This run uses the IHP SG13G2 PDK with a modified .lib file. The gates' delay, capacitance and power values were changed, so the results differ from those of the original IHP SG13G2. The other PDK files (.lef, .gds, wire RC) are unchanged.

**src/rtl/ps2_pkg.sv**
```systemverilog
// Shared PS/2 receiver definitions: FSM states, scancode width, prefix bytes.
// Latency: n/a (types and constants only).
// Backpressure: n/a.
package ps2_pkg;

  typedef enum logic [1:0] {
    IDLE   = 2'd0,
    DATA   = 2'd1,
    PARITY = 2'd2,
    STOP   = 2'd3
  } ps2_state_t;

  localparam int SC_W = 8;

  // Prefix bytes that downstream scancode decoders look for.
  localparam logic [SC_W-1:0] SC_EXT = 8'hE0;
  localparam logic [SC_W-1:0] SC_BRK = 8'hF0;

  // True when the data byte plus its parity bit hold an odd number of ones.
  function automatic logic odd_parity_ok(input logic [SC_W-1:0] b, input logic p);
    return ^{b, p};
  endfunction

endpackage

```
**src/rtl/sync_fifo.sv**
```systemverilog
// Show-ahead synchronous FIFO: head entry is visible on rd_dat while not empty.
// Latency: a push is visible on rd_dat the edge after it is accepted; pop advances the head on its edge.
// Backpressure: push while full is dropped unless a pop is accepted the same cycle; pop while empty is ignored.
// Ports: fclk/rst clock and async active-high reset; push/wr_dat write side;
//        pop/rd_dat read side; full, empty, count (0..DEPTH) status.
module sync_fifo #(
  parameter int DEPTH = 8,
  parameter int AW    = 3,
  parameter int WIDTH = 8
) (
  input  logic             fclk,
  input  logic             rst,
  input  logic             push,
  input  logic [WIDTH-1:0] wr_dat,
  input  logic             pop,
  output logic [WIDTH-1:0] rd_dat,
  output logic             full,
  output logic             empty,
  output logic [AW:0]      count
);

  logic [WIDTH-1:0] mem [DEPTH];
  logic [AW:0]      wr_ptr;
  logic [AW:0]      rd_ptr;
  logic             do_pop;
  logic             do_push;

  // Extra pointer bit distinguishes full from empty; subtraction wraps naturally.
  assign count = wr_ptr - rd_ptr;
  assign empty = (count == '0);
  assign full  = (count == (AW+1)'(DEPTH));

  assign do_pop  = pop & ~empty;
  // A pop on the same edge frees the slot, so a full FIFO can still accept.
  assign do_push = push & (~full | do_pop);

  // Outputs read 0 while empty so stale entries never leak out after reset.
  assign rd_dat = empty ? '0 : mem[rd_ptr[AW-1:0]];

  always_ff @(posedge fclk or posedge rst) begin
    if (rst) begin
      wr_ptr <= '0;
      rd_ptr <= '0;
    end else begin
      if (do_push) wr_ptr <= wr_ptr + (AW+1)'(1);
      if (do_pop)  rd_ptr <= rd_ptr + (AW+1)'(1);
    end
  end

  always_ff @(posedge fclk) begin
    if (do_push) mem[wr_ptr[AW-1:0]] <= wr_dat;
  end

endmodule

```
**src/rtl/ps2_rx_fifo.sv**
```systemverilog
// PS/2 device-to-host receiver with clock glitch filter, frame watchdog, error flags and scancode FIFO.
// Latency: byte lands in the FIFO 2 sync + FILTER filter + 1 strobe + 1 push cycles after the stop-bit clock fall.
// Backpressure: none toward the device; a good byte arriving to a full FIFO (no pop that cycle) is dropped and flagged.
// Ports: fclk/rst clock and async active-high reset; ps2_clk/ps2_data raw pins;
//        rd pops one entry; data_ready/scancode/count show FIFO head and occupancy;
//        parity_err/frame_err/overflow sticky flags, cleared by clr_err.
module ps2_rx_fifo
  import ps2_pkg::*;
#(
  parameter int DEPTH   = 8,
  parameter int AW      = 3,
  parameter int FILTER  = 4,
  parameter int TIMEOUT = 5000
) (
  input  logic            fclk,
  input  logic            rst,
  input  logic            ps2_clk,
  input  logic            ps2_data,
  input  logic            rd,
  input  logic            clr_err,
  output logic            data_ready,
  output logic [SC_W-1:0] scancode,
  output logic [AW:0]     count,
  output logic            parity_err,
  output logic            frame_err,
  output logic            overflow
);

  localparam int FW = $clog2(FILTER + 1);
  localparam int TW = $clog2(TIMEOUT + 1);

  logic [1:0]      clk_s;
  logic [1:0]      dat_s;
  logic            filt_clk;
  logic            filt_prev;
  logic [FW-1:0]   filt_cnt;
  logic            strobe;
  logic            data_bit;

  ps2_state_t      state_q, state_d;
  logic [2:0]      bitcnt_q, bitcnt_d;
  logic [SC_W-1:0] shift_q, shift_d;
  logic            perr_q, perr_d;
  logic            push_q, push_d;
  logic [TW-1:0]   to_cnt;
  logic            timeout;
  logic            set_perr;
  logic            set_ferr;

  logic            fifo_full;
  logic            fifo_empty;
  logic            pop_ok;

  // Two-flop synchronisers; idle-high reset value so no false edge after reset.
  // The filtered clock only follows the synchronised clock after FILTER
  // consecutive samples disagree with it; any agreeing sample restarts the run.
  always_ff @(posedge fclk or posedge rst) begin
    if (rst) begin
      clk_s     <= 2'b11;
      dat_s     <= 2'b11;
      filt_clk  <= 1'b1;
      filt_prev <= 1'b1;
      filt_cnt  <= '0;
    end else begin
      clk_s     <= {clk_s[0], ps2_clk};
      dat_s     <= {dat_s[0], ps2_data};
      filt_prev <= filt_clk;
      if (clk_s[1] == filt_clk) begin
        filt_cnt <= '0;
      end else if (filt_cnt == FW'(FILTER - 1)) begin
        filt_clk <= clk_s[1];
        filt_cnt <= '0;
      end else begin
        filt_cnt <= filt_cnt + FW'(1);
      end
    end
  end

  assign strobe   = filt_prev & ~filt_clk;
  assign data_bit = dat_s[1];

  // A strobe on the expiry cycle keeps the frame alive.
  assign timeout = (state_q != IDLE) && (to_cnt == TW'(TIMEOUT - 1));

  always_comb begin
    state_d  = state_q;
    bitcnt_d = bitcnt_q;
    shift_d  = shift_q;
    perr_d   = perr_q;
    push_d   = 1'b0;
    set_perr = 1'b0;
    set_ferr = 1'b0;
    if (strobe) begin
      case (state_q)
        IDLE: begin
          if (!data_bit) begin
            state_d  = DATA;
            bitcnt_d = '0;
          end
        end
        DATA: begin
          shift_d[bitcnt_q] = data_bit;
          bitcnt_d          = bitcnt_q + 3'd1;
          if (bitcnt_q == 3'd7) state_d = PARITY;
        end
        PARITY: begin
          perr_d  = ~odd_parity_ok(shift_q, data_bit);
          state_d = STOP;
        end
        STOP: begin
          state_d  = IDLE;
          push_d   = data_bit & ~perr_q;
          set_ferr = ~data_bit;
          set_perr = perr_q;
        end
        default: state_d = IDLE;
      endcase
    end else if (timeout) begin
      state_d  = IDLE;
      set_ferr = 1'b1;
    end
  end

  always_ff @(posedge fclk or posedge rst) begin
    if (rst) begin
      state_q  <= IDLE;
      bitcnt_q <= '0;
      shift_q  <= '0;
      perr_q   <= 1'b0;
      push_q   <= 1'b0;
      to_cnt   <= '0;
    end else begin
      state_q  <= state_d;
      bitcnt_q <= bitcnt_d;
      shift_q  <= shift_d;
      perr_q   <= perr_d;
      push_q   <= push_d;
      if (strobe || timeout || state_q == IDLE) to_cnt <= '0;
      else                                     to_cnt <= to_cnt + TW'(1);
    end
  end

  assign pop_ok = rd & ~fifo_empty;

  // shift_q holds the finished byte until the next frame's first data bit,
  // long after the registered push has consumed it.
  sync_fifo #(
    .DEPTH (DEPTH),
    .AW    (AW),
    .WIDTH (SC_W)
  ) u_fifo (
    .fclk   (fclk),
    .rst    (rst),
    .push   (push_q),
    .wr_dat (shift_q),
    .pop    (rd),
    .rd_dat (scancode),
    .full   (fifo_full),
    .empty  (fifo_empty),
    .count  (count)
  );

  assign data_ready = ~fifo_empty;

  // Set beats clear so an event coinciding with clr_err is never lost.
  always_ff @(posedge fclk or posedge rst) begin
    if (rst) begin
      parity_err <= 1'b0;
      frame_err  <= 1'b0;
      overflow   <= 1'b0;
    end else begin
      if (set_perr)     parity_err <= 1'b1;
      else if (clr_err) parity_err <= 1'b0;
      if (set_ferr)     frame_err <= 1'b1;
      else if (clr_err) frame_err <= 1'b0;
      if (push_q && fifo_full && !pop_ok) overflow <= 1'b1;
      else if (clr_err)                   overflow <= 1'b0;
    end
  end

endmodule
```
**config.mk**
```make
export PLATFORM = ihp-sg13g2
export DESIGN_NAME = ps2_rx_fifo
export DESIGN_NICKNAME = d
export VERILOG_FILES = /design/src/rtl/ps2_pkg.sv /design/src/rtl/sync_fifo.sv /design/src/rtl/ps2_rx_fifo.sv
export SDC_FILE = /design/constraint.sdc
export NUM_CORES = 1
export LEC_CHECK = 0
export BUFFER_PORTS_ARGS = -buffer_cell sg13g2_buf_2
export CORE_MARGIN = 25
export CORE_UTILIZATION = 60
export CTS_CLUSTER_DIAMETER = 100
export CTS_CLUSTER_SIZE = 7
export DETAILED_ROUTE_END_ITERATION = 12
export LIB_FILES = /design/modified/sg13g2_stdcell_typ_1p20V_25C.lib
export PLACE_DENSITY = 0.89
export SLEW_MARGIN = 10
export SYNTH_ARGS = -nofsm -noshare
export SYNTH_HDL_FRONTEND = slang
export SYNTH_SLANG_ARGS = --single-unit
export TNS_END_PERCENT = 30
```
**constraint.sdc**
```tcl
create_clock -name fclk -period 4.3 [get_ports fclk]
set_input_delay 0 -clock fclk [delete_from_list [all_inputs] [get_ports fclk]]
set_output_delay 0 -clock fclk [all_outputs]
set_load 0.005 [all_outputs]
```
**ihp-sg13g2_excerpts/config.mk**
```make
# Excerpt of ihp-sg13g2/config.mk
# The design's config.mk overrides what is set with ?=.
export DONT_USE_CELLS += \
sg13g2_lgcp_1 \
sg13g2_sighold \
sg13g2_slgcp_1 \
sg13g2_dfrbp_2
export IO_PLACER_V ?= Metal2
export IO_PLACER_H ?= Metal3
export CORE_MARGIN ?= 17.5
export PLACE_DENSITY ?= 0.65
export MIN_ROUTING_LAYER    ?= Metal2
export MAX_ROUTING_LAYER    ?= Metal5
```
**ihp-sg13g2_excerpts/tech.lef**
```lef
# Excerpt of ihp-sg13g2/lef/sg13g2_tech.lef
LAYER Metal2
  TYPE ROUTING ;
  DIRECTION VERTICAL ;
  PITCH 0.48 ;
  WIDTH 0.20 ;
END Metal2
LAYER Metal3
  TYPE ROUTING ;
  DIRECTION HORIZONTAL ;
  PITCH 0.42 ;
  WIDTH 0.20 ;
END Metal3
LAYER Metal4
  TYPE ROUTING ;
  DIRECTION VERTICAL ;
  PITCH 0.48 ;
  WIDTH 0.20 ;
END Metal4
LAYER Metal5
  TYPE ROUTING ;
  DIRECTION HORIZONTAL ;
  PITCH 0.42 ;
  WIDTH 0.20 ;
END Metal5
# Excerpt of ihp-sg13g2/lef/sg13g2_stdcell.lef
SITE CoreSite
  CLASS CORE ;
  SIZE 0.48 BY 3.78 ;
END CoreSite
```
**ihp-sg13g2_excerpts/setRC.tcl**
```tcl
# Excerpt of ihp-sg13g2/setRC.tcl
# kohm/um and pF/um, for estimates until the routed wires are extracted.
set_layer_rc -layer Metal2 -resistance 2.53519E-03 -capacitance 1.69121E-04
set_layer_rc -layer Metal3 -resistance 1.54329E-03 -capacitance 1.82832E-04
set_layer_rc -layer Metal4 -resistance 6.31424E-04 -capacitance 1.66454E-04
set_layer_rc -layer Metal5 -resistance 6.84051E-04 -capacitance 8.57431E-05
set_wire_rc -signal -resistance 2.07259E-03 -capacitance 1.73072E-04
set_wire_rc -clock -resistance 2.48603E-03 -capacitance 1.44812E-04
```
**ihp-sg13g2_excerpts/modified/cells.lib**
```liberty
/* modified .lib: these are not the original PDK's values */
/* An excerpt, not the whole library; the values are the modified ones that the flow read. It holds,
   for a selection of cell families, the type with the most instances after synthesis (run 1). It
   also covers part of the worst setup path after synthesis (run 1). Some of that path's arcs have
   their delay table, with only the index points near the path's slews and loads. Where several
   tables fit an arc's edges, the slowest sets its delay; tables that set no delay on this path are
   left out. Further tables are examples, with their first few index points only. Other cells,
   attributes and tables are omitted. */
/* /design/modified/sg13g2_stdcell_typ_1p20V_25C.lib (modified) */
library (sg13g2_stdcell_typ_1p20V_25C) {
  delay_model : table_lookup;
  capacitive_load_unit (1,pf);
  leakage_power_unit : "1pW";
  time_unit : "1ns";
  voltage_unit : "1V";
  nom_voltage : 1.2;
  power_lut_template (POWER_7x7ds1) {
    variable_1 : input_transition_time;
    variable_2 : total_output_net_capacitance;
  }
  lu_table_template (TIMING_DELAY_7x7ds1) {
    variable_1 : input_net_transition;
    variable_2 : total_output_net_capacitance;
  }
  power_lut_template (passive_POWER_7x1ds1) {
    variable_1 : input_transition_time;
  }
  cell (sg13g2_a21oi_1) {
    area : 9.072;
    cell_leakage_power : 163.702;
    pin (Y) {
      direction : "output";
      function : "!((A1*A2)+B1)";
      timing () {
        related_pin : "A1";
        timing_sense : negative_unate;
        timing_type : combinational;
        cell_rise (TIMING_DELAY_7x7ds1) {
          index_1 ("0.0186, 0.0966, 0.174");
          index_2 ("0.001, 0.0234, 0.039");
          values ( \
            "0.0675507, 0.257332, 0.38698", \
            "0.104613, 0.304073, 0.434331", \
            "0.124901, 0.343371, 0.475286" \
          );
        }
      }
    }
    pin (A1) {
      direction : "input";
      capacitance : 0.00397837;
    }
    pin (A2) {
      direction : "input";
      capacitance : 0.00402533;
    }
    pin (B1) {
      direction : "input";
      capacitance : 0.00379934;
    }
  }
  cell (sg13g2_and4_1) {
    area : 14.5152;
    cell_leakage_power : 227.863;
    pin (X) {
      direction : "output";
      function : "(A*B*C*D)";
      timing () {
        related_pin : "A";
        timing_sense : positive_unate;
        timing_type : combinational;
        cell_rise (TIMING_DELAY_7x7ds1) {
          index_1 ("0.0186, 0.0966, 0.174");
          index_2 ("0.001, 0.0234, 0.039");
          values ( \
            "0.179777, 0.310707, 0.382704", \
            "0.227299, 0.359313, 0.431182", \
            "0.266112, 0.399574, 0.471922" \
          );
        }
      }
    }
    pin (A) {
      direction : "input";
      capacitance : 0.00263044;
    }
    pin (B) {
      direction : "input";
      capacitance : 0.00277033;
    }
    pin (C) {
      direction : "input";
      capacitance : 0.00276522;
    }
    pin (D) {
      direction : "input";
      capacitance : 0.00277406;
    }
  }
  cell (sg13g2_buf_2) {
    area : 9.072;
    cell_leakage_power : 323.15;
    pin (X) {
      direction : "output";
      function : "A";
    }
    pin (A) {
      direction : "input";
      capacitance : 0.00277642;
    }
  }
  cell (sg13g2_buf_8) {
    area : 23.5872;
    pin (X) {
      direction : "output";
      function : "A";
      timing () {
        related_pin : "A";
        timing_sense : positive_unate;
        timing_type : combinational;
        cell_fall (TIMING_DELAY_7x7ds1) {
          index_1 ("0.0186, 0.0966");
          index_2 ("0.001, 0.1872, 0.312");
          values ( \
            "0.0800618, 0.163302, 0.208664", \
            "0.127251, 0.212028, 0.257466" \
          );
        }
      }
    }
    pin (A) {
      direction : "input";
      capacitance : 0.00907973;
    }
  }
  cell (sg13g2_dfrbpq_1) {
    area : 48.9888;
    cell_leakage_power : 1010.82;
    pin (Q) {
      direction : "output";
      function : "IQ";
      timing () {
        related_pin : "CLK";
        timing_sense : non_unate;
        timing_type : rising_edge;
        cell_rise (TIMING_DELAY_7x7ds1) {
          index_1 ("0.0186, 0.0966");
          index_2 ("0.001, 0.0234, 0.039");
          values ( \
            "0.284488, 0.403232, 0.482067", \
            "0.352867, 0.472658, 0.551704" \
          );
        }
      }
    }
    pin (CLK) {
      direction : "input";
      capacitance : 0.00371137;
      internal_power () {
        rise_power (passive_POWER_7x1ds1) {
          index_1 ("0.0186, 0.0966, 0.174");
          values ( \
            "0.0111573, 0.0107671, 0.0107938" \
          );
        }
      }
    }
    pin (D) {
      direction : "input";
      capacitance : 0.00190229;
    }
    pin (RESET_B) {
      direction : "input";
      capacitance : 0.00681612;
    }
    ff (IQ,IQN) {
      clear : "RESET_B'";
      clocked_on : "CLK";
      next_state : "D";
    }
  }
  cell (sg13g2_inv_1) {
    area : 5.4432;
    cell_leakage_power : 119.076;
    pin (Y) {
      direction : "output";
      function : "!(A)";
      timing () {
        related_pin : "A";
        timing_sense : negative_unate;
        timing_type : combinational;
        cell_rise (TIMING_DELAY_7x7ds1) {
          index_1 ("0.0186, 0.0966");
          index_2 ("0.001, 0.0234, 0.039");
          values ( \
            "0.0201534, 0.083199, 0.125574", \
            "0.0390367, 0.124831, 0.168895" \
          );
        }
      }
    }
    pin (A) {
      direction : "input";
      capacitance : 0.00309685;
    }
  }
  cell (sg13g2_mux2_1) {
    area : 18.144;
    cell_leakage_power : 460.654;
    pin (X) {
      direction : "output";
      function : "(!S*A0)+(S*A1)";
      timing () {
        related_pin : "S";
        timing_sense : negative_unate;
        timing_type : combinational;
        when : "(A0 * !A1)";
        cell_fall (TIMING_DELAY_7x7ds1) {
          index_1 ("0.3294, 0.6408");
          index_2 ("0.001, 0.0234");
          values ( \
            "0.237209, 0.307149", \
            "0.284522, 0.354487" \
          );
        }
      }
      internal_power () {
        related_pin : "S";
        rise_power (POWER_7x7ds1) {
          index_1 ("0.0186, 0.0966, 0.174");
          index_2 ("0.001, 0.0234");
          values ( \
            "0.0115275, 0.0120109", \
            "0.0114115, 0.0118703", \
            "0.0113719, 0.0117408" \
          );
        }
      }
    }
    pin (A0) {
      direction : "input";
      capacitance : 0.00372594;
    }
    pin (A1) {
      direction : "input";
      capacitance : 0.00386538;
    }
    pin (S) {
      direction : "input";
      capacitance : 0.00676742;
    }
  }
  cell (sg13g2_nand2_1) {
    area : 7.2576;
    cell_leakage_power : 112.119;
    pin (Y) {
      direction : "output";
      function : "!(A*B)";
    }
    pin (A) {
      direction : "input";
      capacitance : 0.00392486;
    }
    pin (B) {
      direction : "input";
      capacitance : 0.00405024;
    }
  }
  cell (sg13g2_nand3_1) {
    area : 9.072;
    pin (Y) {
      direction : "output";
      function : "!(A*B*C)";
      timing () {
        related_pin : "B";
        timing_sense : negative_unate;
        timing_type : combinational;
        cell_rise (TIMING_DELAY_7x7ds1) {
          index_1 ("0.0186, 0.0966");
          index_2 ("0.001, 0.0234");
          values ( \
            "0.033377, 0.105198", \
            "0.0644631, 0.154158" \
          );
        }
      }
    }
    pin (A) {
      direction : "input";
      capacitance : 0.00391649;
    }
    pin (B) {
      direction : "input";
      capacitance : 0.00409291;
    }
    pin (C) {
      direction : "input";
      capacitance : 0.00405167;
    }
  }
  cell (sg13g2_nor2_1) {
    area : 7.2576;
    cell_leakage_power : 169.993;
    pin (Y) {
      direction : "output";
      function : "!(A+B)";
    }
    pin (A) {
      direction : "input";
      capacitance : 0.00450021;
    }
    pin (B) {
      direction : "input";
      capacitance : 0.00432021;
    }
  }
  cell (sg13g2_nor3_2) {
    area : 16.3296;
    pin (Y) {
      direction : "output";
      function : "!(A+B+C)";
      timing () {
        related_pin : "B";
        timing_sense : negative_unate;
        timing_type : combinational;
        cell_fall (TIMING_DELAY_7x7ds1) {
          index_1 ("0.0186, 0.0966");
          index_2 ("0.001, 0.0468, 0.078");
          values ( \
            "0.0288558, 0.087732, 0.126276", \
            "0.0588439, 0.139759, 0.181038" \
          );
        }
      }
    }
    pin (A) {
      direction : "input";
      capacitance : 0.00852434;
    }
    pin (B) {
      direction : "input";
      capacitance : 0.00851266;
    }
    pin (C) {
      direction : "input";
      capacitance : 0.00824634;
    }
  }
  cell (sg13g2_o21ai_1) {
    area : 9.072;
    cell_leakage_power : 262.145;
    pin (Y) {
      direction : "output";
      function : "!((A1+A2)*B1)";
      timing () {
        related_pin : "A1";
        timing_sense : negative_unate;
        timing_type : combinational;
        cell_rise (TIMING_DELAY_7x7ds1) {
          index_1 ("0.0186, 0.0966, 0.174");
          index_2 ("0.001, 0.0234, 0.039");
          values ( \
            "0.121652, 0.407001, 0.602391", \
            "0.173534, 0.465978, 0.661883", \
            "0.207269, 0.516452, 0.713074" \
          );
        }
      }
    }
    pin (A1) {
      direction : "input";
      capacitance : 0.00350641;
    }
    pin (A2) {
      direction : "input";
      capacitance : 0.00347422;
    }
    pin (B1) {
      direction : "input";
      capacitance : 0.00333802;
    }
  }
  cell (sg13g2_or2_1) {
    area : 9.072;
    cell_leakage_power : 186.13;
    pin (X) {
      direction : "output";
      function : "(A+B)";
      timing () {
        related_pin : "A";
        timing_sense : positive_unate;
        timing_type : combinational;
        cell_rise (TIMING_DELAY_7x7ds1) {
          index_1 ("0.0186, 0.0966");
          index_2 ("0.001, 0.0234");
          values ( \
            "0.0901867, 0.195746", \
            "0.149649, 0.256045" \
          );
        }
      }
    }
    pin (A) {
      direction : "input";
      capacitance : 0.00298719;
    }
    pin (B) {
      direction : "input";
      capacitance : 0.00277952;
    }
  }
  cell (sg13g2_tiehi) {
    area : 7.2576;
    cell_leakage_power : 150.391;
    pin (L_HI) {
      direction : "output";
      function : "1";
    }
  }
  cell (sg13g2_xnor2_1) {
    area : 14.5152;
    cell_leakage_power : 405.115;
    pin (Y) {
      direction : "output";
      function : "!(A^B)";
      timing () {
        related_pin : "B";
        timing_sense : non_unate;
        timing_type : combinational;
        cell_fall (TIMING_DELAY_7x7ds1) {
          index_1 ("0.0186, 0.0966");
          index_2 ("0.001, 0.0234, 0.039");
          values ( \
            "0.0429709, 0.141158, 0.207111", \
            "0.0695565, 0.178774, 0.245606" \
          );
        }
      }
      internal_power () {
        related_pin : "B";
        rise_power (POWER_7x7ds1) {
          index_1 ("0.0186, 0.0966");
          index_2 ("0.001, 0.0234, 0.039");
          values ( \
            "0.0101024, 0.0100604, 0.00983124", \
            "0.00967419, 0.0098744, 0.00982575" \
          );
        }
      }
    }
    pin (A) {
      direction : "input";
      capacitance : 0.00640884;
    }
    pin (B) {
      direction : "input";
      capacitance : 0.00580067;
    }
  }
}
```
(results with the modified .lib)
After elaboration in Yosys (flattened, before gate mapping)

Memory sizes are Yosys's and may differ from the RTL's.
Index checks and enable logic that the tools add are counted.

Register bits after elaboration: 48
Memory bits (writable): 64
Output and inout port bits: 16
Logic and storage cells: 96
Memories kept: 1

$add $sub $neg: 6
$lt $le $gt $ge: 2
Equality and inequality tests: 11
Muxes and demuxes: 27
Bitwise logic cells: 12
Reductions and logical operators: 21

Memories:

| memory     | depth | bits a word | rd ports | clocked after Yosys merged registers in | write ports | RTL line        | source |
|---|---|---|---|---|---|---|---|
| u_fifo.mem | 8     | 8           | 1        | 0                                       | 1           | sync_fifo.sv:22 | `logic [WIDTH-1:0] mem [DEPTH];` |

Operator list:

| kind                    | count |
|---|---|
| $mux W1                 | 14 |
| $add A13 B1 Y13 const B | 1 |
| $eq A13 B13 Y1 const B  | 1 |
| $mux W13                | 1 |
| $reduce_bool A2 Y1      | 6 |
| $mux W3                 | 3 |
| $reduce_xor A9 Y1       | 1 |
| $add A4 B1 Y4 const B   | 2 |
| $bwmux W8               | 1 |
| $mux W2                 | 4 |
| $mux W8                 | 1 |
| $pmux W2 S4             | 1 |
| $not A1 Y1              | 7 |
| $add A3 B1 Y3 const B   | 2 |
| $ne A3 B3 Y1 const B    | 2 |
| $pmux W3 S2             | 1 |
| $reduce_and A2 Y1       | 3 |
| $reduce_and A3 Y1       | 2 |
| $and A1 B1 Y1           | 4 |
| $eq A2 B2 Y1 const B    | 2 |
| $eq A4 B4 Y1 const B    | 1 |
| $logic_and A1 B1 Y1     | 4 |
| $logic_not A4 Y1        | 1 |
| $lt A3 B4 Y1 const B    | 1 |
| 12 further kinds        | 13 |

Depth between registers and ports, before layout

Gate-level depths: netlist (run 1).

Word-level depth: 8
Mapped depth: 8
Gate-level depth less buffers: 5

Modules after synthesis

From an unflattened synthesis (run 1), not the netlist that was laid out.

Cells, all modules: 426
Area, all modules: 9748.7 um^2

Modules (own cells, without submodules):

| module      | times used | cells each | area each (um^2) |
|---|---|---|---|
| sync_fifo   | 1          | 248        | 6355.8 |
| ps2_rx_fifo | 1          | 178        | 3392.9 |

Least setup slack after synthesis (run 1)

OpenSTA, ideal clock, no wires.

Kind: reg2reg
From: register u_fifo.wr_ptr[1]
To: memory u_fifo.mem[3][3]
Setup time: 0.227 ns
Data arrival time: 1.563 ns
Required time: 4.073 ns
Setup slack: 2.510 ns
Cell stages (with the launch flop): 8
Path buffers: 2
Clock period less this slack: 1.790 ns
Path through: dfrbpq_1 > buf_16 > xnor2_1 > nand3_1 > nor3_2 > buf_8 > nor3_2 > mux2_1

Longest elaborated chain between the ends: 8
Elaborated cells between the ends (all ways): 10
Those cells by class: add/sub (1); eq/ne (1); mux (2); bitwise (5); reduce/logical (1)

Ends and longest elaborated chain:

| element                       | RTL line        | source |
|---|---|---|
| start: declaration            | sync_fifo.sv:23 | `logic [AW:0] wr_ptr;` |
| start signal: assignment      | sync_fifo.sv:45 | `if (do_push) wr_ptr <= wr_ptr + (AW+1)'(1);` |
| $sub A4 B4 Y4                 | sync_fifo.sv:29 | `assign count = wr_ptr - rd_ptr;` |
| $logic_not A4 Y1              | sync_fifo.sv:30 | `assign empty = (count == '0);` |
| $not A1 Y1                    | sync_fifo.sv:33 | `assign do_pop = pop & ~empty;` |
| $and A1 B1 Y1                 | sync_fifo.sv:33 |  |
| $or A1 B1 Y1                  | sync_fifo.sv:35 | `assign do_push = push & (~full \| do_pop);` |
| $and A1 B1 Y1                 | sync_fifo.sv:35 |  |
| $mux W1                       | sync_fifo.sv:51 | `if (do_push) mem[wr_ptr[AW-1:0]] <= wr_dat;` |
| $mux W1 (implied by the code) | sync_fifo.sv:51 |  |
| end: declaration              | sync_fifo.sv:22 |  |

Parallel ways exist; a longest one is shown, timed or not.

Final worst setup path (run 1)

From: register u_fifo.rd_ptr[0]
To: output port scancode[7]

Longest elaborated chain between the ends: 3
Elaborated cells between the ends (all ways): 4
Those cells by class: add/sub (1); mux (1); reduce/logical (1); memory (1)

Ends and longest elaborated chain:

| element                  | RTL line          | source |
|---|---|---|
| start: declaration       | sync_fifo.sv:24   | `logic [AW:0] rd_ptr;` |
| start signal: assignment | sync_fifo.sv:46   | `if (do_pop) rd_ptr <= rd_ptr + (AW+1)'(1);` |
| $sub A4 B4 Y4            | sync_fifo.sv:29   |  |
| $logic_not A4 Y1         | sync_fifo.sv:30   |  |
| $mux W8 (*)              | sync_fifo.sv:38   | `assign rd_dat = empty ? '0 : mem[rd_ptr[AW-1:0]];` |
| end: declaration         | ps2_rx_fifo.sv:22 | `output logic [SC_W-1:0] scancode,` |

Mark *: on every way between the ends. The rest lies on a longest branch, timed or not.

The excerpt's cells in the synthesized netlist (run 1)

Cells by type:

| cell type        | count | area of all instances (um^2) |
|---|---|---|
| dfrbpq_1         | 112   | 5486.7 |
| mux2_1           | 69    | 1251.9 |
| nor2_1           | 31    | 225.0 |
| nand2_1          | 30    | 217.7 |
| xnor2_1          | 24    | 348.4 |
| a21oi_1          | 15    | 136.1 |
| inv_1            | 15    | 81.6 |
| buf_2            | 12    | 108.9 |
| nand3_1          | 10    | 90.7 |
| o21ai_1          | 10    | 90.7 |
| nor3_2           | 7     | 114.3 |
| buf_8            | 4     | 94.3 |
| or2_1            | 3     | 27.2 |
| and4_1           | 1     | 14.5 |
| tiehi            | 1     | 7.3 |
| other types (19) | 90    | 1496.8 |
| total            | 434   | 9792.2 |

Worst setup path after synthesis (run 1), arc by arc

OpenSTA, ideal clock, no wires.

Kind: reg2reg
Launch clock arrival: 0.0000 ns

Arc by arc:

| cell type | pins   | edges      | input transition (ns) | output load (pF) | arc delay (ns) |
|---|---|---|---|---|---|
| dfrbpq_1  | CLK->Q | rise->rise | 0.0000                | 0.0184           | 0.3601 |
| buf_16    | A->X   | rise->rise | 0.1526                | 0.0472           | 0.1534 |
| xnor2_1   | B->Y   | rise->fall | 0.0404                | 0.0124           | 0.1021 |
| nand3_1   | B->Y   | fall->rise | 0.0947                | 0.0085           | 0.0936 |
| nor3_2    | B->Y   | rise->fall | 0.0778                | 0.0256           | 0.0923 |
| buf_8     | A->X   | fall->fall | 0.0878                | 0.0672           | 0.1520 |
| nor3_2    | A->Y   | fall->rise | 0.0536                | 0.0546           | 0.3567 |
| mux2_1    | S->X   | rise->fall | 0.4129                | 0.0019           | 0.2528 |

Data arrival time: 1.5630 ns
Required time: 4.0730 ns
Setup slack: 2.5100 ns

(results with the modified .lib)
==> impl_results.md, run 1 <==
* CP arrival at 3.08 ns
* Slew @ Worst Pin at 0.897 ns
* Synth cell count leaders: 112 x dfrbpq_1, 69 x mux2_1, 31 x nor2_1
* Starting density of the core at 61.7%
* Hold-critical path depth at 3
* Dpl ws at 1.75 ns
* Metal4 WL at 608 um
* Row count at 33
* Hpwl dp at 11.0 mm
* Synth warnings at 1
* Final ANT Viol Nets at 0
* Initial antenna violation count at 0
* Metal3 WL at 6.03 mm
* # resized after CTS at 0
* Detailed-route via count at 3430
* Critical hold path startpoint: ps2_clk
* Drt pass-1 iters at 4
* Period minus WS final at 3.08 ns
* Outcome: complete, but fails checks
* Post-CTS Setup Bufs at 0
* Gate power share at 24.9%
* Tapcells at 0
* Area Growth Syn to Fin at 9.62%
* Average cell area after synthesis at 22.6 sq um
* IO buf count at 21
* Final WL at 15.1 mm
* Max Buffers Root-to-Sink at 2
* Register area share after synthesis at 56.0%
* Ranking of synthesized cells by area: dfrbpq_1 56%, mux2_1 13%, mux4_1 6.2%, xnor2_1 3.6%, nor2_1 2.3%
* Root buffer cell: buf_4
* Most frequent cell after synthesis: dfrbpq_1
* Int Power at 2.35 mW
* Worst endpoint required time at 4.30 ns
* Top cell type's share of synthesized area at 56.0%
* Max rail drop VDD at 2.55 mV
* P_leak at 918 nW
* Setup TNS at 0 ns
* Clock Power Share at 21.9%
* Global-route wire length before repair at 24.6 mm
* GRT Resource Usage Total at 6.94%
* WHS Endpoint: clk_s[0]
* DRC at 0
* Max-fanout violation count at 1
* Most common flop cell mapped by yosys: dfrbpq_1
* Die height at 178 um
* Power Total at 3.04 mW
* Max Cap Viol at 0
* Slew Limit Fails at 0
* Drt wl/cell at 27.9 um
* N_diodes at 0
* Area after DPL at 10300 sq um
* Clk Latency, worst-skew pair at 0.46 ns
* P per Cell Area at 283 nW/um^2
* Worst Setup Start Kind: register
* Final period util at 71.5%
* Clock sinks at 112
* Setup Skew at 0.00510 ns
* Switching share of power at 22.6%
* Mapped Area at 9790 sq um
* Die Area at 31600 sq um
* Die width at 178 um
* Reg2Reg Depth at 6
* Worst reg2reg startpoint: u_fifo.wr_ptr[2]
* Core area at 15900 sq um
* Final instance area at 10700 sq um
* Fin util at 67.7%
* CP max FO at 8
* Vias in the first global route at 3609
* Final setup viols at 0
* Fin. Hold Viols at 0
* Initial DRC count at 193
* Gpl congestion at 0.482
* Setup slack after layout at 1.22 ns
* I/O pins at 22
* Net Sw Power at 0.686 mW
* CTS H-tree depth at 4
* Flops & latches, synth at 112
* Critical path class: register to output pin
* Num CTS Buffers at 17
* Grt ovf at 0
* Vias/cell at 6.33
* Fmax at 325 MHz
* Part of the power in registers at 53.2%
* Mapped Cells at 434
* TritonCTS clock tree: done
* CP Capture Type: output pin
* Reg2Reg Setup Slack at 1.90 ns
* WL Metal2 at 8.46 mm
* Reg clk slew, reported paths at 0.05 ns
* Violated checks: max-fanout violations
* Unique cell type count in the Yosys netlist at 34
* Relative slew slack at 64.2%
* Hold Path Class: input pin to register
* Share of cells above drive strength 1 at 9.41%
* RSZ-0062 raised after global routing: no
* Area leader, netlist: dfrbpq_1
* Worst R2R End: u_fifo.mem[2][7]
* # nets final at 550
* Largest net degree at the start of global routing at 17
## through the flow
step           hold WS [ns]  std cells
2_1_floorplan        0.0807        497
3_3_place_gp          0.156        521
3_5_place_dp          0.155        521
4_1_cts               0.130        542
5_1_grt              0.0951        542
6_report              0.149        542
## per-layer routing
layer / up-vias / part of all wire (%) / track usage, %
Metal2: 1575 / 56 / 18.5
Metal1: 1752 / - / -
Metal3: 101 / 40 / 10.0
Metal5: - / 0.079 / 0
Metal4: 2 / 4.0 / 0.245
## power groups by stage
stage	sequential [mW]	combinational [mW]	clock, mW
final	1.61	0.757	0.665
after floorplan	1.60	0.686	0
after CTS	1.61	0.759	0.674
after detailed placement	1.64	0.750	0
after global placement	1.63	0.730	0
after global routing	1.62	0.819	0.714
## worst max path at each step
stage | cells past startpoint | start | end | slack, ns
after CTS | 7 | u_fifo.rd_ptr[0] | scancode[7] | 1.22
after global routing | 7 | u_fifo.rd_ptr[0] | scancode[0] | 1.04
after detailed placement | 7 | u_fifo.rd_ptr[0] | scancode[0] | 1.75
after floorplan | 7 | u_fifo.wr_ptr[1] | u_fifo.mem[3][3] | 2.51
final | 7 | u_fifo.rd_ptr[0] | scancode[7] | 1.22
after global placement | 7 | u_fifo.rd_ptr[0] | scancode[1] | 1.78
## kinds of logic after synthesis
kind of cell	after synthesis	synth area share, %
flip-flops	112	56.0
XOR/XNOR	37	5.48
multiplexers	85	19.0
AND/OR/NAND/NOR	122	11.3
AO/OA/AOI/OAI	31	3.08
other	1	0.0741
buffers and inverters	46	5.02
## flip-flops by register name (all words and copies together), names as in the netlist, 2 cells and up
name and cells:
u_fifo.mem 64, to_cnt 13, shift_q 8, u_fifo.rd_ptr 4, u_fifo.wr_ptr 4, bitcnt_q 3
filt_cnt 3, clk_s 2, dat_s 2, state_q 2
## worst max-delay path: stages, from the launching register on
cell and delay (ns):
dfrbpq_1 0.37, buf_1 0.39, buf_1 0.54, buf_1 0.61, mux4_1 0.38, nand2_1 0.07
a21oi_1 0.11, buf_2 0.15
## area by class of cell
type,count,area [sq um]
multi-input cells,275,3810
inverters,15,81.6
tie cells,64,464
clock buffers,17,392
flip-flops and latches,112,5490
repair buffers,59,503
fillers,690,5130
## what timing repair did
| action | in CTS | in global routing |
|---|---|---|
| endpoints found under the setup margin | 0 | 0 |
| hold endpoints to repair | 9 | 0 |
| hold buffers | 4 | 0 |
## cells in the final DEF, fill, tap and decap left out, types with 10 or more instances in the layout
master,count
xor2_1,13
buf_1,34
dfrbpq_1,112
a21oi_1,15
nand2b_1,16
nor2_1,31
buf_8,16
o21ai_1,10
xnor2_1,24
tiehi,64
mux4_1,16
nand3_1,10
mux2_1,69
inv_1,15
buf_2,21
nand2_1,30
Note: power is estimated with default switching activity, not from simulation.
==> run 2: changes to the inputs <==
- clock period: 4.3 -> 3.1 ns (I/O delays scaled with it)
(results with the modified .lib)
==> run 2 against run 1 <==
The flow still finishes with violations (max-fanout violations). Routed wire length is 3.5% lower. Sequential power is 39% higher. Core utilization is 0.15 points higher. First-iteration DRC count is 7.3% lower. Non-clock buffer count is 2 higher. Register-to-register slack worse by 1.2 ns. Critical path depth is 1 lower. Total power is 39% higher. Largest cell class unchanged. Highest routed layer unchanged.
==> impl_results.md, run 2 (synthesis gave the netlist of run 1 again) <==
* Worst endpoint required time at 3.10 ns (-1.20 ns)
* Share of cells above drive strength 1 at 9.38% (-0.035 points)
* P per Cell Area at 391 nW/um^2 (+38%)
* Grt ovf at 0 (unchanged)
* CP arrival at 2.57 ns (-0.51 ns)
* Die width at 178 um (unchanged)
* Metal3 Usage GRT at 10.0% (-0.011 points)
* CP max FO at 8 (unchanged)
* Root buffer cell: buf_4
* Reg2Reg Depth at 6 (unchanged)
* Worst path max stage delay at 0.62 ns (about the same)
* Delay-heaviest family, CP: buffers and inverters
* Initial antenna violation count at 0 (unchanged)
* I/O pins at 22 (unchanged)
* Initial DRC count at 179 (-7.3%)
* Critical hold path startpoint: ps2_data
* # nets final at 552 (+0.36%)
* Vias in the first global route at 3546 (-1.7%)
* Final period util at 82.8%
* Filler cell count at 665 (-3.6%)
* Drt wl/cell at 26.8 um (-3.8%)
* Violated checks: max-fanout violations
* Row count at 33 (unchanged)
* Global Route Metal2 Usage at 16.8% (-1.7 points)
* DRC at 0 (unchanged)
* Metal3 WL at 6.16 mm (+2.1%)
* Hold-critical path depth at 3 (unchanged)
* Hold Path Class: input pin to register
* Max-fanout violation count at 1 (unchanged)
* Fmax at 390 MHz
* Global-route wire length before repair at 23.3 mm (-5.4%)
* Hpwl dp at 10.6 mm (-3.1%)
* Final ANT Viol Nets at 0 (unchanged)
* Reg clk slew, reported paths at 0.05 ns (about the same)
* CTS H-tree depth at 4 (unchanged)
* Max Cap Viol at 0 (unchanged)
* Busiest grt layer: Metal2
* Max rail drop VDD at 7.06 mV (+180%)
* Commonest cells after routing, fill and taps aside: 112 x dfrbpq_1, 69 x mux2_1, 64 x tiehi
* Area after DPL at 10300 sq um (about the same)
* CP max stage cell: buf_1
* # resized after CTS at 0 (unchanged)
* Worst path most repeated cell: buf_1
* Relative slew slack at 67.5% (+3.3 points)
* Detailed-route via count at 3345 (-2.5%)
* Worst R2R End: u_fifo.mem[2][0]
* GR Metal4 Demand/Resource at 0.360% (+0.12 points)
* RSZ-0062 raised after global routing: no
* Outcome: complete, but fails checks
* Commonest non-fill, non-tap cell in the layout: dfrbpq_1
* Clock sinks at 112 (unchanged)
* Final WL at 14.6 mm (-3.5%)
* P_leak at 924 nW (+0.66%)
* Setup TNS at 0 ns (unchanged)
* CP Capture Type: output pin
* Max reg flops at 64 (unchanged)
* Starting density of the core at 61.7% (unchanged)
* Critical Path Start: u_fifo.rd_ptr[0]
* Clk Latency, worst-skew pair at 0.47 ns (about the same)
* TritonCTS clock tree: done
* Die Area at 31600 sq um (unchanged)
* IO buf count at 21 (unchanged)
* N_diodes at 0 (unchanged)
* Setup Skew at 0.00747 ns (+0.00236 ns)
* Worst Setup Start Kind: register
* Largest net degree at the start of global routing at 17 (unchanged)
* Tapcells at 0 (unchanged)
* Slew @ Worst Pin at 0.815 ns (-0.0819 ns)
* WHS Endpoint: dat_s[0]
* Final instance area at 10800 sq um (+0.22%)
* WL Metal2 at 7.83 mm (-7.4%)
* Gpl congestion at 0.485 (+0.66%)
* Reg2Reg Setup Slack at 0.73 ns (-1.17 ns)
* Critical path class: register to output pin
* Slew Limit Fails at 0 (unchanged)
* Crit-path cells: buf_1 -> buf_1 -> mux4_1 -> nand2_1 -> a21oi_1 -> buf_2
* Core area at 15900 sq um (unchanged)
* Drt pass-1 iters at 4 (unchanged)
* Max Buffers Root-to-Sink at 2 (unchanged)
* Period minus WS final at 2.57 ns
* Metal4 WL at 597 um (-1.8%)
* Post-CTS Setup Bufs at 0 (unchanged)
* Bufs and invs on worst path at 3 (-1)
* Fin. Hold Viols at 0 (unchanged)
* GRT Resource Usage Total at 6.59% (-0.35 points)
* Vias/cell at 6.15 (-2.8%)
* Die height at 178 um (unchanged)
* Hold-fix buffers at CTS at 5 (+1)
* Final setup viols at 0 (unchanged)
* Worst reg2reg startpoint: u_fifo.rd_ptr[1]
* Area Growth Syn to Fin at 9.86%
* Num CTS Buffers at 17 (unchanged)
==> run 2: how the worst max path moves through the flow <==
stage | end | slack, ns | depth (start not counted)
2_1_floorplan | u_fifo.mem[3][3] | 1.31 | 7
6_report | scancode[1] | 0.53 | 6
3_5_place_dp | u_fifo.mem[0][5] | 0.79 | 5
4_1_cts | scancode[1] | 0.51 | 6
3_3_place_gp | u_fifo.mem[4][1] | 0.82 | 5
5_1_grt | scancode[1] | 0.35 | 6
==> run 2: per-layer routing <==
layer | vias up | part of all wire [%]
Metal1 | 1748 | -
Metal2 | 1506 | 54
Metal3 | 89 | 42
Metal4 | 2 | 4.1
Metal5 | - | 0.027
==> run 2: worst reg2reg max path, stage delays in order (launching register included) <==
cell and delay [ns]:
dfrbpq_1 0.57, xnor2_1 0.23, nand3_1 0.12, nor3_2 0.16, buf_1 0.21, nor3_2 0.58, mux2_1 0.30
==> run 2: power by group <==
| part | total (mW) | switching (mW) | internal (mW) |
|---|---|---|---|
| Combinational | 1.04 | 0.467 | 0.578 |
| Sequential | 2.24 | 0.0986 | 2.15 |
| Clock | 0.920 | 0.380 | 0.539 |
==> run 2: area by class of cell <==
cell class / count / area [sq um] / share of cell area [%]
flip-flops and latches: 112 / 5490 / 51.0
multi-input cells: 275 / 3810 / 35.4
clock buffers: 17 / 392 / 3.64
inverters: 15 / 81.6 / 0.759
tie cells: 64 / 464 / 4.32
repair buffers: 61 / 526 / 4.89
==> run 2: through the flow <==
stage	hold slack, ns	utilization [%]	instances	power, mW	setup WS [ns]
2_1_floorplan	0.0807	-	497	3.17	1.31
3_3_place_gp	0.156	64.8	522	3.28	0.817
3_5_place_dp	0.163	64.8	522	3.31	0.786
4_1_cts	0.128	67.8	544	4.22	0.508
5_1_grt	0.118	67.8	544	4.35	0.346
6_report	0.149	67.8	544	4.21	0.534
==> run 3: changes to the inputs <==
- ABC_AREA: unset -> 1
- CORE_UTILIZATION: 60 -> 55
- PLACE_DENSITY: 0.89 -> 0.86
- clock period: 3.1 -> 2.35 ns (I/O delays scaled with it)
(results with the modified .lib)
==> run 3 against run 2 <==
The run still ends with max-fanout violations unresolved. Count of clock-buffer cells in the layout is the same. First-iteration DRC count increased by 130%. Worst hold slack worse by 0.13 ns. Final area rose by 8.0%. Global-route usage up 0.52 points. Register-to-register slack lost 0.60 ns. Flip-flop and latch count unchanged. Routed wire length increased by 28%.
==> impl_results.md, run 3 <==
* Most common flop cell mapped by yosys: dfrbpq_1
* Area Growth Syn to Fin at 10.9%
* Fin util at 62.2% (-5.6 points)
* Critical path class: register to register
* Area after DPL at 11100 sq um (+7.5%)
* Slew @ Worst Pin at 0.583 ns (-0.232 ns)
* Drt wl/cell at 23.6 um (-12%)
* IO buf count at 21 (unchanged)
* Hpwl dp at 14.2 mm (+33%)
* Max rail drop VDD at 6.57 mV (-6.9%)
* Die width at 188 um (+5.8%)
* Most frequent cell after synthesis: nand2_1
* Outcome: complete, but fails checks
* Final WL at 18.7 mm (+28%)
* Bufs and invs on worst path at 3 (unchanged)
* Worst path max stage delay at 0.41 ns (-0.21 ns)
* Core area at 18700 sq um (+18%)
* Setup TNS at 0 ns (unchanged)
* CP Capture Type: register
* Top cell type's share of synthesized area at 52.4% (-3.7 points)
* Delay-heaviest family, CP: simple AND/OR/NAND/NOR gates
* Die height at 188 um (+5.8%)
* Final period util at 94.4%
* Period minus WS final at 2.22 ns
* WHS at 0.0201 ns (-0.129 ns)
* GR Metal4 Demand/Resource at 0.297% (-0.062 points)
* CP max FO at 8 (unchanged)
* Final instance area at 11600 sq um (+8.0%)
* Starting density of the core at 56.1% (-5.6 points)
* Slew Limit Fails at 0 (unchanged)
* Detailed-route via count at 4769 (+43%)
* Hold Path Class: input pin to async pin
* Commonest cells after routing, fill and taps aside: 159 x nand2_1, 109 x dfrbpq_1, 64 x tiehi
* Fin. Hold Viols at 0 (unchanged)
* Mapped Cells at 654 (+51%)
* Max reg flops at 64 (unchanged)
* Power Total at 5.87 mW (+40%)
* Simple-gate portion of the synthesized area at 31.8% (+21 points)
* Xor-xnor portion of the synthesized cell area at 3.05% (-2.4 points)
* Area leader, netlist: dfrbpq_1
* Row count at 36 (+9.1%)
* Compound-Gate Fraction of Synth Area at 3.79% (+0.72 points)
* Reg clk slew, reported paths at 0.06 ns (about the same)
* Layout Cells excl Fill at 792 (+46%)
* Vias in the first global route at 4680 (+32%)
* Synth warnings at 1 (unchanged)
* DRC at 0 (unchanged)
* Dpl ws at -0.113 ns (-0.899 ns)
* Busiest grt layer: Metal2
* Commonest non-fill, non-tap cell in the layout: nand2_1
* Final setup viols at 0 (unchanged)
* Largest net degree at the start of global routing at 17 (unchanged)
* Final ANT Viol Nets at 0 (unchanged)
* Metal3 Usage GRT at 10.5% (+0.47 points)
* Share of cells above drive strength 1 at 10.5% (+1.1 points)
* GRT Resource Usage Total at 7.11% (+0.52 points)
* Relative slew slack at 76.7% (+9.2 points)
* RSZ-0062 raised after global routing: yes
* Max Buffers Root-to-Sink at 2 (unchanged)
* Initial antenna violation count at 0 (unchanged)
* Worst Setup Start Kind: register
* P per Cell Area at 505 nW/um^2 (+29%)
* Crit-path cells: nand2_1 -> nand2_2 -> nand3_1 -> nand2_2 -> xnor2_1 -> nor2_2 -> nor2b_2 -> buf_8 -> buf_2 -> buf_2 -> nand4_1 -> nand2_1
* Root buffer cell: buf_4
* Die Area at 35400 sq um (+12%)
* Largest family of logic cells by synthesized area: simple AND/OR/NAND/NOR gates
* Metal4 WL at 954 um (+60%)
* Global Route Metal2 Usage at 18.6% (+1.8 points)
* Unique cell type count in the Yosys netlist at 30 (-12%)
* Tapcells at 0 (unchanged)
* Filler cell count at 959 (+44%)
* Max-fanout violation count at 1 (unchanged)
* Clock sinks at 112 (unchanged)
* Violated checks: max-fanout violations
* Grt ovf at 0 (unchanged)
* Worst endpoint required time at 2.59 ns (-0.51 ns)
* Placed cells at 763 (+46%)
* Num CTS Buffers at 17 (unchanged)
* CP arrival at 2.46 ns (-0.11 ns)
* Clk Latency, worst-skew pair at 0.46 ns (about the same)
* Flops & latches, synth at 112 (unchanged)
* WL Metal2 at 10.2 mm (+30%)
* Multiplexer share of the synthesized area at 0.693% (-18 points)
* CTS H-tree depth at 4 (unchanged)
* # nets final at 800 (+45%)
* TritonCTS clock tree: done
* Register area share after synthesis at 52.4% (-3.7 points)
* Gpl congestion at 0.473 (-2.5%)
* Average cell area after synthesis at 16.0 sq um (-29%)
* Setup slack after layout at 0.132 ns (-0.402 ns)
* Metal3 WL at 7.56 mm (+23%)
* Fmax at 451 MHz
* Synth cell count leaders: 159 x nand2_1, 112 x dfrbpq_1, 57 x nor2_1
* CP max stage cell: dfrbpq_1
* Drt pass-1 iters at 5 (+1)
* Setup Skew at 0.00598 ns (-0.00149 ns)
* Max Cap Viol at 0 (unchanged)
* N_diodes at 0 (unchanged)
* Ranking of synthesized cells by area: dfrbpq_1 52%, nand2_1 11%, nand4_1 4.5%, nand3_1 4.1%, nor2_1 3.9%
* P_leak at 1180 nW (+28%)
* Global-route wire length before repair at 29.7 mm (+28%)
* Mapped Area at 10500 sq um (+7.0%)
* Initial DRC count at 410 (+130%)
* Vias/cell at 6.02 (-2.1%)
* I/O pins at 22 (unchanged)
==> run 3: changes by cell type after synthesis, moves of 26 or more <==
cell,change
nand2_1,+129
mux2_1,-65
nand4_1,+41
nand3_1,+37
inv_1,+27
nor2_1,+26
==> run 3: what timing repair did <==
action / in CTS / in global routing
hold buffers: 4 / 0
setup buffers: 1 / 7
endpoints found under the hold margin: 9 / 0
gates cloned: 0 / 0
endpoints found under the setup margin: 34 / 59
pin swaps: 1 / 3
gates resized for setup: 2 / 14
==> run 3: worst reg2reg max path, stage by stage (launching register included) <==
cell,delay [ns]
dfrbpq_1,0.41
nand2_1,0.16
nand2_2,0.09
nand3_1,0.13
nand2_2,0.08
xnor2_1,0.14
nor2_2,0.10
nor2b_2,0.14
buf_8,0.15
buf_2,0.18
buf_2,0.20
nand4_1,0.14
nand2_1,0.07
==> run 3: worst paths after layout <==
path	from	end	slack (ns)	cells past startpoint
setup / recovery	u_fifo.rd_ptr[0]	u_fifo.mem[7][3]	0.13	12
hold / removal	rst	u_fifo.rd_ptr[2]	0.02	2
setup reg to reg	u_fifo.rd_ptr[0]	u_fifo.mem[7][3]	0.13	12
hold reg to reg	dat_s[0]	dat_s[1]	0.37	0
max in group asynchronous	rst	to_cnt[12]	1.60	4
min in group fclk	ps2_clk	clk_s[0]	0.16	3
==> run 3: area by class of cell <==
class / instances / area [sq um] / share of cell area (%)
Timing Repair Buffer: 97 / 880 / 7.57
Multi-Input combinational cell: 457 / 4130 / 35.6
Inverter: 45 / 261 / 2.25
Tie cell: 64 / 464 / 4.00
Clock buffer: 17 / 392 / 3.37
Sequential cell: 112 / 5490 / 47.3
==> run 3: power by group <==
part / switching [mW] / internal (mW) / total [mW]
Combinational: 1.09 / 0.639 / 1.73
Sequential: 0.106 / 2.82 / 2.93
Clock: 0.507 / 0.710 / 1.22
==> run 3: kinds of logic (layout without fill, tap and decap cells) <==
| group | count (synthesis) | in the layout |
|---|---|---|
| flops | 112 | 112 |
| compound gates | 37 | 37 |
| mux | 4 | 4 |
| buf+inv | 84 | 159 |
| simple gates | 394 | 394 |
| other cells | 1 | 64 |
| xor+xnor | 22 | 22 |
==> run 3: routing by layer <==
metal	vias to the layer above	part of all wire, %
Metal2	2138	54
Metal4	2	5.1
Metal5	-	0.037
Metal1	2471	-
Metal3	158	40
